[config.mk]
export PLATFORM = asap7
export DESIGN_NAME = ifetch_unit
export DESIGN_NICKNAME = d
export VERILOG_FILES = /design/src/rtl/ifetch_unit.sv
export SDC_FILE = /design/constraint.sdc
export NUM_CORES = 1
export LEC_CHECK = 0
export BUFFER_PORTS_ARGS = -buffer_cell BUFx2_ASAP7_75t_R
export CORE_MARGIN = 0.5
export CORE_UTILIZATION = 55
export CORNER = TC
export CTS_CLUSTER_SIZE = 30
export DETAILED_ROUTE_END_ITERATION = 7
export GPL_TIMING_DRIVEN = 0
export PLACE_DENSITY = 0.95
export RECOVER_POWER = 50
export SETUP_SLACK_MARGIN = 15.0
export SYNTH_ARGS = -nofsm -noshare
export SYNTH_HDL_FRONTEND = slang
export SYNTH_SLANG_ARGS = --single-unit
[constraint.sdc]
# times in ps, capacitances in fF
create_clock -name clk -period 500 [get_ports clk]
set_input_delay 125 -clock clk [delete_from_list [all_inputs] [get_ports clk]]
set_output_delay 125 -clock clk [all_outputs]
set_load 2 [all_outputs]
[src/rtl/ifetch_unit.sv]
// Instruction fetch unit: issues a memory read for pc_in, captures the word into ir and offers pc_next.
// Optional memory-wait timeout enabled by defining IFETCH_TIMEOUT_EN.
module ifetch_unit #(
    parameter int unsigned TIMEOUT_CYCLES = 16
) (
    input  logic        clk,
    input  logic        reset,
    input  logic [15:0] pc_in,
    input  logic        fetch_req,
    output logic [15:0] mem_addr,
    output logic        mem_rd,
    input  logic [15:0] mem_rdata,
    input  logic        mem_ready,
    output logic [15:0] ir,
    output logic        ir_valid,
    input  logic        ir_take,
    output logic [15:0] pc_next,
    output logic        busy,
    output logic        fetch_err
);

    typedef enum logic [1:0] {
        IDLE = 2'd0,
        READ = 2'd1,
        HOLD = 2'd2
    } state_t;

    state_t      state, state_nx;
    logic [15:0] addr_r;
    logic [15:0] ir_r;
    logic [15:0] pc_next_r;
    logic        accept;
    logic        capture;
    logic        timeout;

`ifdef IFETCH_TIMEOUT_EN
    localparam int unsigned TW = (TIMEOUT_CYCLES > 1) ? $clog2(TIMEOUT_CYCLES) : 1;
    localparam logic [TW-1:0] TLAST = TW'(TIMEOUT_CYCLES - 1);

    logic [TW-1:0] tcount;
    logic          err_r;
`endif

    always_ff @(posedge clk) begin
        if (reset) begin
            state <= IDLE;
        end else begin
            state <= state_nx;
        end
    end

    always_comb begin
        state_nx = state;
        accept   = 1'b0;
        capture  = 1'b0;
        timeout  = 1'b0;
        case (state)
            IDLE: begin
                if (fetch_req) begin
                    accept   = 1'b1;
                    state_nx = READ;
                end
            end
            READ: begin
                // mem_ready wins over an expiring timeout in the same cycle
                if (mem_ready) begin
                    capture  = 1'b1;
                    state_nx = HOLD;
                end
`ifdef IFETCH_TIMEOUT_EN
                else if (tcount == TLAST) begin
                    timeout  = 1'b1;
                    state_nx = IDLE;
                end
`endif
            end
            HOLD: begin
                if (ir_take) begin
                    if (fetch_req) begin
                        accept   = 1'b1;
                        state_nx = READ;
                    end else begin
                        state_nx = IDLE;
                    end
                end
            end
            default: state_nx = IDLE;
        endcase
    end

    always_ff @(posedge clk) begin
        if (reset) begin
            addr_r    <= '0;
            ir_r      <= '0;
            pc_next_r <= '0;
        end else begin
            if (accept) begin
                addr_r <= pc_in;
            end
            if (capture) begin
                ir_r      <= mem_rdata;
                pc_next_r <= addr_r + 16'd1;
            end
        end
    end

`ifdef IFETCH_TIMEOUT_EN
    always_ff @(posedge clk) begin
        if (reset) begin
            tcount <= '0;
            err_r  <= 1'b0;
        end else begin
            if (accept) begin
                tcount <= '0;
            end else if (state == READ && !mem_ready) begin
                tcount <= tcount + 1'b1;
            end
            if (accept) begin
                err_r <= 1'b0;
            end else if (timeout) begin
                err_r <= 1'b1;
            end
        end
    end

    assign fetch_err = err_r;
`else
    assign fetch_err = 1'b0;
`endif

    assign mem_addr = addr_r;
    assign mem_rd   = (state == READ);
    assign busy     = (state == READ);
    assign ir       = ir_r;
    assign ir_valid = (state == HOLD);
    assign pc_next  = pc_next_r;

endmodule

## Word level (Yosys, flattened, before mapping)

Cells that the tools add are included.

- Add/subtract/negate cells: 1
- Equal/unequal tests: 5
- Muxes and demuxes: 10
- Reductions and logical operators: 2

Operators by type and width:

| cell | number |
|---|---|
| 16-bit by 1-bit adder with 16-bit output (second input constant) | 1 |
| 2-bit two-way mux | 3 |
| 2-bit one-hot mux with 3 select lines | 1 |
| 1-bit two-way mux | 5 |
| 2-bit != test (second input constant) | 2 |
| 3-bit AND reduction | 1 |
| 2-bit by 1-bit == test with 1-bit output (second input constant) | 1 |
| 2-bit == test (second input constant) | 1 |
| 2-bit zero test | 1 |
| 2-bit by 1-bit != test with 1-bit output (second input constant) | 1 |
| 1-bit one-hot mux with 2 select lines | 1 |

- Register bits: 50
- Input bits: 37
- Output and inout port bits: 52
- Logic and storage cells: 22

## Longest topological paths before layout

Gate-level depths: netlist of the first run.

- Depth after elaboration: 3
- Depth in mapped cells: 6
- Depth with buffers taken out: 4

## Least setup slack after synthesis of the first run

No wires, ideal clock.

- Path kind: input-to-reg
- Start point: input mem_ready
- End point: register pc_next_r[13], in the netlist pc_next[13]
- Library setup time: 21.4 ps
- Arrival: 267.8 ps
- Required time: 478.6 ps
- Slack: 210.7 ps
- Stages on the path: 5
- Path buffers: 1
- Path through: INVx1 OR3x1 BUFx2 OR4x1 NAND3x1

- Cells in the longest elaborated chain, start to end: 2

RTL lines:

| item | line | text |
|---|---|---|
| start, declared | 13 | `input logic mem_ready,` |
| 1-bit two-way mux | 66 | `if (mem_ready) begin` |
| 1-bit two-way mux | 57 | `case (state)` |
| end signal, assigned | 102 | `pc_next_r <= addr_r + 16'd1;` |
| end, declared | 31 | `logic [15:0] pc_next_r;` |

No other way between the ends.
A chain may end at the register's enable or synchronous reset.

## Worst setup path after layout of the first run

- Start point: register state[0]
- End point: output mem_rd

- Cells in the longest elaborated chain, start to end: 1

RTL lines:

| item | line | text |
|---|---|---|
| start, declared | 28 | `state_t state, state_nx;` |
| start signal, assigned | 48 | `state <= state_nx;` |
| 2-bit by 1-bit == test with 1-bit output | 132 | `assign mem_rd = (state == READ);` |
| end, declared | 11 | `output logic mem_rd,` |

No other way between the ends.

==> out/summary.md, run 1 <==
Across the routed clock network, the largest skew measured is 7.29 ps. Data on the critical path is required at its endpoint by 375 ps. Leaving out fill and tap cells, the most frequent cell in the layout is BUFx2_ASAP7_75t_R.

The buffering stage count on the worst path with inverters included was 3; the worst reg-to-reg path cell count was 5. The final route contains 2659 vias. For this design the ratio of total power to cell area is 6160 nW/um^2. The logs give 0 for the post-cts hold buffer count and 58.8 um^2 for the core area. The routed via count divided by cell count was 6.36; the number of cells in the finished layout apart from fillers was 418.

Summed over all failing endpoints, the final setup total negative slack is 0 ps. In the final layout, the multi-input gates occupy 15.2 um^2. For the total die area, the log shows 78.0 um^2. Last weighted congestion value of the routability-driven placer: 0.497.

In this run the power spent charging and discharging nets is 68.2 uW. The flow ran to the end, and the final reports show no timing, DRC or antenna violations. The capture point of the worst reg-to-reg path was pc_next[15]$_SDFFE_PP0P_. Combinational logic burns 19.1% of the power. The number of max-slew violations in the final report is 0.

Count of buffers inserted at the top-level ports: 87. After detailed routing, the wire length on M2 is 241 um. For this run, the detailed router's first-pass iteration total came to 3. After the first detailed-routing iteration, the DRC count stood at 60. Setup violations remaining at the end of the flow were counted as 0. The minimum setup slack among reg-to-reg paths was 211 ps. Grouping stages by cell kind, the critical path spends the most delay in flip-flops.

The floorplan die width works out to 8.83 um. The tools report the clock root buffer as BUFx2_ASAP7_75t_R. Setup repair after global routing left no endpoint under its margin.

Total clock sinks: 50. STA classifies the critical path startpoint as a flop. In this run the number of cells on the critical path is 4.

The HPWL after detailed placement is 525 um. After clock tree synthesis, the repair step resized 0 gates. The total standard cell area after synthesis was 33.7 um^2.

Worst hold-check path type: flop to flop. Wire segments on M3 add up to 318 um in the final route. Post-route minimum period: 344 ps. The number of top-level pins is 89. In this run the deepest clock path goes through 2 buffers. The relative area change from synthesis to final layout was 26.8%. The number of antenna diodes in the final layout is 0. The number of placed instances with taps included came out at 410. The endpoint class of the critical path was a primary output. The number of global-route vias before repair is 2604, and the data arrival time of the critical path is 219 ps.

Sequential cells account for 50.8% of the total power. For this configuration, the core starts out at a cell density of 57.4%. The run gives 26 as the count of different cell masters after synthesis. The cell repeated most along the worst path was BUFx2_ASAP7_75t_R. Cell at the slowest stage of the critical path: DFFHQNx1_ASAP7_75t_R. After technology mapping, the gate count stands at 267. Class of the most critical setup path: flop to primary output.

Counting the buffers created by CTS gives 5. The tools report the launch point of the worst reg-to-reg path as mem_addr[1]$_SDFFE_PP0P_. Total power for the finished layout comes to 263 uW. The placed instance area is 41.7 um^2.

In this run the worst setup path terminates at mem_rd. In the finished design, the share of the clock period the worst path needs comes to 68.8%. Global routing finished with a remaining overflow of 0. The worst-case IR drop observed on VDD is 0.00177 V. Cell internal power was estimated by the tool at 195 uW. The synthesized area per cell came out at 0.126 um^2. The clock transition at the registers of the reported paths was 46 ps; the flip-flop and latch count after synthesis was 50.

The clock network accounts for 30.2% of the total power. The floorplan row count was 28; the reported leakage power was 39.2 nW. The tools report the count of yosys warnings during synthesis as 1. Entering global routing, the biggest net connects 16 pins. For this run, the slowest stage of the critical path takes 72 ps. In the final layout, the share of cells above drive strength 1 is 51.1%. The global-route usage over all layers is 10.7%. TritonCTS built the clock tree. The first global-routing pass estimated 1080 um of wire. For the post-synthesis sequential area ratio, the log shows 43.2%.

Net switching is 25.9% of the power. The biggest fanout along the worst timing path works out to 5. Traced cell by cell, the critical path runs through INVx1 -> AND2x2 -> BUFx2 -> BUFx2. The total of fill cells in the finished design is 310. The tool flagged a number of max-cap violations equal to 0. The count of final hold-check violations is 0, and the top achievable clock speed is 2910 MHz. The run gives 68 um as the M4 routed wirelength.

After the last flow step, the layout net total stands at 398. Synthesis produced a netlist with a net count of 304. The tools report the clock insertion delay at the later pin of the skew report as 58 ps.

The finished cells cover 42.7 um^2. The detail route stage leaves a number of antenna-violating nets equal to 0. The critical path starts at state[0]$_SDFFE_PP0P_. The wire length per cell after detailed routing is 1.58 um, and the worst relative slew slack is 79.9%. The total DRC errors in the routed layout was 0; the area of all sequential standard cells was 14.6 um^2.

The die outline height was 8.83 um. The detailed router used layers up to and including M5. Actual slew at the worst max-slew pin: 64.4 ps. The top cell types in the final layout, fill and taps aside, are BUFx2_ASAP7_75t_R, INVx1_ASAP7_75t_R, DFFHQNx1_ASAP7_75t_R. The number of setup buffers added after CTS is 0, and the final wirelength is 661 um. For the H-tree depth, the log shows 2.
[power groups by stage]
stage               Clock [mW]  Sequential, mW  Combinational [mW]
floorplan                    0           0.138              0.0340
global placement             0           0.139              0.0495
detailed placement           0           0.139              0.0503
CTS                     0.0795           0.134              0.0505
global route            0.0829           0.134              0.0526
finish                  0.0794           0.134              0.0503
[layout make-up]
class | instances | area share [%]
tie cells | 1 | 0.102
well taps | 56 | 3.82
multi-input cells | 144 | 35.6
plain buffers | 20 | 3.62
clock buffers | 8 | 2.63
repair buffers | 87 | 14.8
flip-flops and latches | 50 | 34.1
inverters | 52 | 5.32
[registers in the layout (all words and copies together) (netlist names)]
signal	flops
pc_next	16
mem_addr	16
ir	16
state	2
[cell families after synthesis]
family                 synth area share, %
AND/OR/NAND/NOR                       23.0
buffers and inverters                 11.5
AO/OA/AOI/OAI                         20.1
flip-flops                            43.2
XOR/XNOR                              1.90
other                                0.130
[routing by layer]
metal  up-vias  GRT usage (%)
M4          49           3.10
M5           0           3.79
M3         188           22.4
M6           0              0
M1        1067              -
M2        1355           22.7
M7           -              0
[synthesized netlist by cell type]
cell type / count / area [um^2]
INVx1_ASAP7_75t_R: 52 / 2.27
DFFHQNx1_ASAP7_75t_R: 50 / 14.6
OA211x2_ASAP7_75t_R: 38 / 4.43
NAND2x1_ASAP7_75t_R: 23 / 2.01
BUFx2_ASAP7_75t_R: 17 / 1.24
OR2x2_ASAP7_75t_R: 16 / 1.40
OR3x1_ASAP7_75t_R: 14 / 1.22
AND2x2_ASAP7_75t_R: 8 / 0.700
OR4x1_ASAP7_75t_R: 7 / 0.714
NOR2x1_ASAP7_75t_R: 5 / 0.437
OAI21x1_ASAP7_75t_R: 5 / 0.583
AO32x1_ASAP7_75t_R: 4 / 0.467
XNOR2x2_ASAP7_75t_R: 4 / 0.642
AO21x1_ASAP7_75t_R: 3 / 0.262
AOI21x1_ASAP7_75t_R: 3 / 0.350
AND3x1_ASAP7_75t_R: 2 / 0.175
AND5x1_ASAP7_75t_R: 2 / 0.233
BUFx6f_ASAP7_75t_R: 2 / 0.292
NAND3x1_ASAP7_75t_R: 2 / 0.321
NOR3x1_ASAP7_75t_R: 2 / 0.321
OA31x2_ASAP7_75t_R: 2 / 0.437
OR5x1_ASAP7_75t_R: 2 / 0.233
AO221x2_ASAP7_75t_R: 1 / 0.160
BUFx3_ASAP7_75t_R: 1 / 0.0875
OA21x2_ASAP7_75t_R: 1 / 0.102
TIELOx1_ASAP7_75t_R: 1 / 0.0437
[worst register-to-register path: stages, from the launching register on]
cell and delay (ps):
DFFHQNx1_ASAP7_75t_R 79, OR4x1_ASAP7_75t_R 55, BUFx2_ASAP7_75t_R 43, NOR3x1_ASAP7_75t_R 30
AND5x1_ASAP7_75t_R 45, AO221x2_ASAP7_75t_R 23
[worst min-delay path by stage]
stage                             start                        to  cells past startpoint
6_report       pc_next[11]$_SDFFE_PP0P_  pc_next[11]$_SDFFE_PP0P_                      2
5_1_grt        pc_next[11]$_SDFFE_PP0P_  pc_next[11]$_SDFFE_PP0P_                      2
4_1_cts        pc_next[11]$_SDFFE_PP0P_  pc_next[11]$_SDFFE_PP0P_                      2
3_5_place_dp   pc_next[13]$_SDFFE_PP0P_  pc_next[13]$_SDFFE_PP0P_                      2
3_3_place_gp   pc_next[11]$_SDFFE_PP0P_  pc_next[11]$_SDFFE_PP0P_                      2
2_1_floorplan  pc_next[11]$_SDFFE_PP0P_  pc_next[11]$_SDFFE_PP0P_                      2
[through the flow]
step	util [%]	hold slack [ps]	setup slack [ps]
after floorplan	-	65.1	211
after global placement	70.9	68.8	174
after detailed placement	70.9	68.5	172
after CTS	72.8	68.3	155
after global routing	72.7	70.2	144
final	72.7	67.6	156
Power figures use the tool's default switching activity.
==> run 2, diff against run 1 <==
- CORE_UTILIZATION: 55 -> 46
- PLACE_DENSITY: 0.95 -> 0.86
- clock period: 500 -> 300 ps (I/O delays scaled with it)
==> run 2 against run 1 <==
Effect of this change:
- critical path depth decreased by 1
- sequential cell count unchanged
- cell area increased by 0.61%
- sequential power increased by 66%
- die area increased by 17%
- wire length increased by 0.91%
- combinational power increased by 68%
- sequential share of layout area decreased by 0.21 points
- via count decreased by 1.5%
- utilization decreased by 12 points
- final cell count increased by 1.9%
- clock power increased by 50%
- critical path type unchanged
- largest cell class unchanged
==> out/summary.md, run 2 (synthesis results as in run 1) <==
The run finished with clean final reports. The wire length per cell after detailed routing came out at 1.57 um (-0.99%). Net switching power: 115 uW (+69%). Setup repair after global routing could not meet its margin everywhere. Timing would allow up to 3570 MHz.

The routed via count divided by cell count is 6.15 (-3.4%), and the detailed-placement wirelength estimate is 524 um (-0.13%). The effective utilization at floorplan was 47.5% (-9.8 points). The run gives 400 (+29%) as the total of fill cells in the finished design. For the total DRC errors in the routed layout, the log shows 0 (unchanged).

The required time of the worst setup path is 225 ps (-150 ps), and the biggest fanout along the worst timing path is 6 (+1). The die outline height was 9.56 um (+8.3%); the length of routed wiring on M2 was 263 um (+9.1%). The internal cell power was 310 uW (+59%); the max-capacitance violation count was 0 (unchanged). Fraction of power consumed by sequential logic: 52.3% (+1.5 points). The number of max-slew violations in the final report was 0 (unchanged). STA classifies the critical path endpoint as a primary output.

The proportion of layout cells with a drive suffix above 1 was 51.6% (+0.54 points); the number of vias in the routed layout was 2618 (-1.5%). The critical path is of the flop to primary output type. The first element of the critical path is state[1]$_SDFFE_PP0P_. In the layout the commonest cells are BUFx2_ASAP7_75t_R, INVx1_ASAP7_75t_R, DFFHQNx1_ASAP7_75t_R.

The run gives 49 (-18%) as the starting DRC count in detailed routing. The logs give 16 (unchanged) for the largest net degree at the start of global routing and 58 ps (about the same) for the clock insertion delay at the later pin of the skew report. The remaining number of nets flagged by the antenna check after routing came out at 0 (unchanged).

Compared with the post-synthesis result, the final layout area differs by 27.5%. The first-pass GRT wire length was 1080 um (+0.19%). The setup TNS is 0 ps (unchanged). The tools report the M4 routed wirelength as 59 um (-13%). The logs give 0 (unchanged) for the diode insertion count for antenna repair and 0.00243 V (+37%) for the maximum vdd ir drop. The core area was 71.0 um^2 (+21%); the data arrival time of the critical path was 205 ps (-14 ps).

The run gives 60.6% (-12 points) as the post-layout utilization of the core. The final wirelength is 667 um (+0.91%). TritonCTS built the clock tree. The number of global-route vias before repair was 2520 (-3.2%); the actual slew at the worst max-slew pin was 61.0 ps (-3.42 ps). The run gives 9.24% (-1.5 points) as the global-route usage over all layers.

The tools report the power share of the combinational group as 19.8% (+0.7 points). The number of buffers added by the clock tree synthesis step is 5 (unchanged). The count of buffers inserted at the top-level ports is 87 (unchanged), and the worst relative slew slack is 80.9% (+1.1 points). The run gives 306 um (-3.8%) as the routed length on M3. CTS placed an instance of BUFx2_ASAP7_75t_R at the clock tree root. For the remaining global-route overflow, the log shows 0 (unchanged).

The net switching share of the total power came out at 27.0% (+1.1 points). The minimum setup slack among reg-to-reg paths was 27 ps (-184 ps); the floorplan row count was 31 (+11%). Total setup violations reported at the end of the flow: 0 (unchanged). The floorplan die width was 9.56 um (+8.3%); the power per cell area was 9890 nW/um^2 (+61%). Launch point of the worst reg-to-reg path: mem_addr[1]$_SDFFE_PP0P_. The tools report the H-tree depth as 2 (unchanged). The tools report the launch instance of the worst min-delay path as ir_take.

The run gives 400 (+0.50%) as the net count of the finished layout. The relative contribution of the clock network to total power came out at 27.9% (-2.3 points). The total die area came out at 91.4 um^2 (+17%). For the finished layout, the period the worst path requires is 280 ps.

Of the available clock period, the critical path in the final layout requires 93.3%. For the total iterations of the first detailed-routing run, the log shows 4 (+1). The run gives 0 (unchanged) as the count of final hold-check violations. STA classifies the critical path startpoint as a flop. The worst hold path belongs to the class primary input to flop.

Last weighted congestion value of the routability-driven placer: 0.502 (+1.1%). For the largest buffer count on any clock path, the log shows 2 (unchanged). The total clock sinks is 50 (unchanged). The library cell used most frequently in the layout, excluding fill and tap cells, is BUFx2_ASAP7_75t_R. The reported leakage power came out at 39.5 nW (+0.84%). The worst clock skew was 5.75 ps (-1.54 ps); the number of top-level pins was 89 (unchanged). The post-cts hold buffer count was 0 (unchanged). The tools report the hold slack as 38.7 ps (-28.8 ps).

Clock transition at the registers of the reported paths: 47 ps (about the same).
==> run 2: layout make-up <==
type                       instances  area [um^2]  share of cell area, %
multi-input combinational        144         15.2                   35.4
sequential                        50         14.6                   33.9
timing repair buffer              89         6.52                   15.2
inverter                          52         2.29                   5.32
tap                               62         1.81                   4.20
buffer                            20         1.62                   3.76
clock buffer                       7        0.875                   2.03
clock inverter                     1       0.0729                  0.169
tie                                1       0.0437                  0.102
==> run 2: repair_timing <==
action | in CTS | in global routing
setup endpoints to repair | 1 | 2
setup buffers | 1 | 1
cloned | 0 | 0
resized for setup | 0 | 2
pin swaps | 0 | 1
==> run 2: path summary, 6_finish.rpt <==
path | to | cells after the start
worst min-delay path | state[1]$_SDFFE_PP0P_ | 3
worst min register to register | pc_next[11]$_SDFFE_PP0P_ | 2
worst max-delay path | mem_rd | 3
worst max register to register | pc_next[11]$_SDFFE_PP0P_ | 5
==> run 2: power groups by stage <==
stage	logic, mW	clock network (mW)	registers [mW]
floorplan	0.0566	0	0.230
global placement	0.0828	0	0.232
detailed placement	0.0836	0	0.232
CTS	0.0846	0.120	0.223
global route	0.0884	0.124	0.224
finish	0.0844	0.119	0.223
==> run 2: through the flow <==
| step | area, um^2 | cells | power (mW) | setup slack (ps) |
|---|---|---|---|---|
| finish | 43.0 | 426 | 0.426 | 20.0 |
| global route | 43.0 | 426 | 0.436 | 13.3 |
| CTS | 42.9 | 425 | 0.427 | 15.1 |
| detailed placement | 41.9 | 416 | 0.315 | 22.2 |
| global placement | 41.9 | 416 | 0.314 | 24.2 |
| floorplan | 33.7 | 267 | 0.287 | 47.7 |
==> run 2: routing by layer <==
metal	track usage, %	part of all wire [%]	vias to the layer above
M1	-	-	1071
M2	20.6	39	1330
M3	18.6	46	165
M4	2.30	8.8	52
M5	3.30	5.7	0
M6	0	0	0
M7	0	0	-
==> run 2: critical path, cell delays in order (launching register included) <==
cell                  delay [ps]
DFFHQNx1_ASAP7_75t_R          76
AND2x2_ASAP7_75t_R            32
BUFx2_ASAP7_75t_R             19
BUFx3_ASAP7_75t_R             18
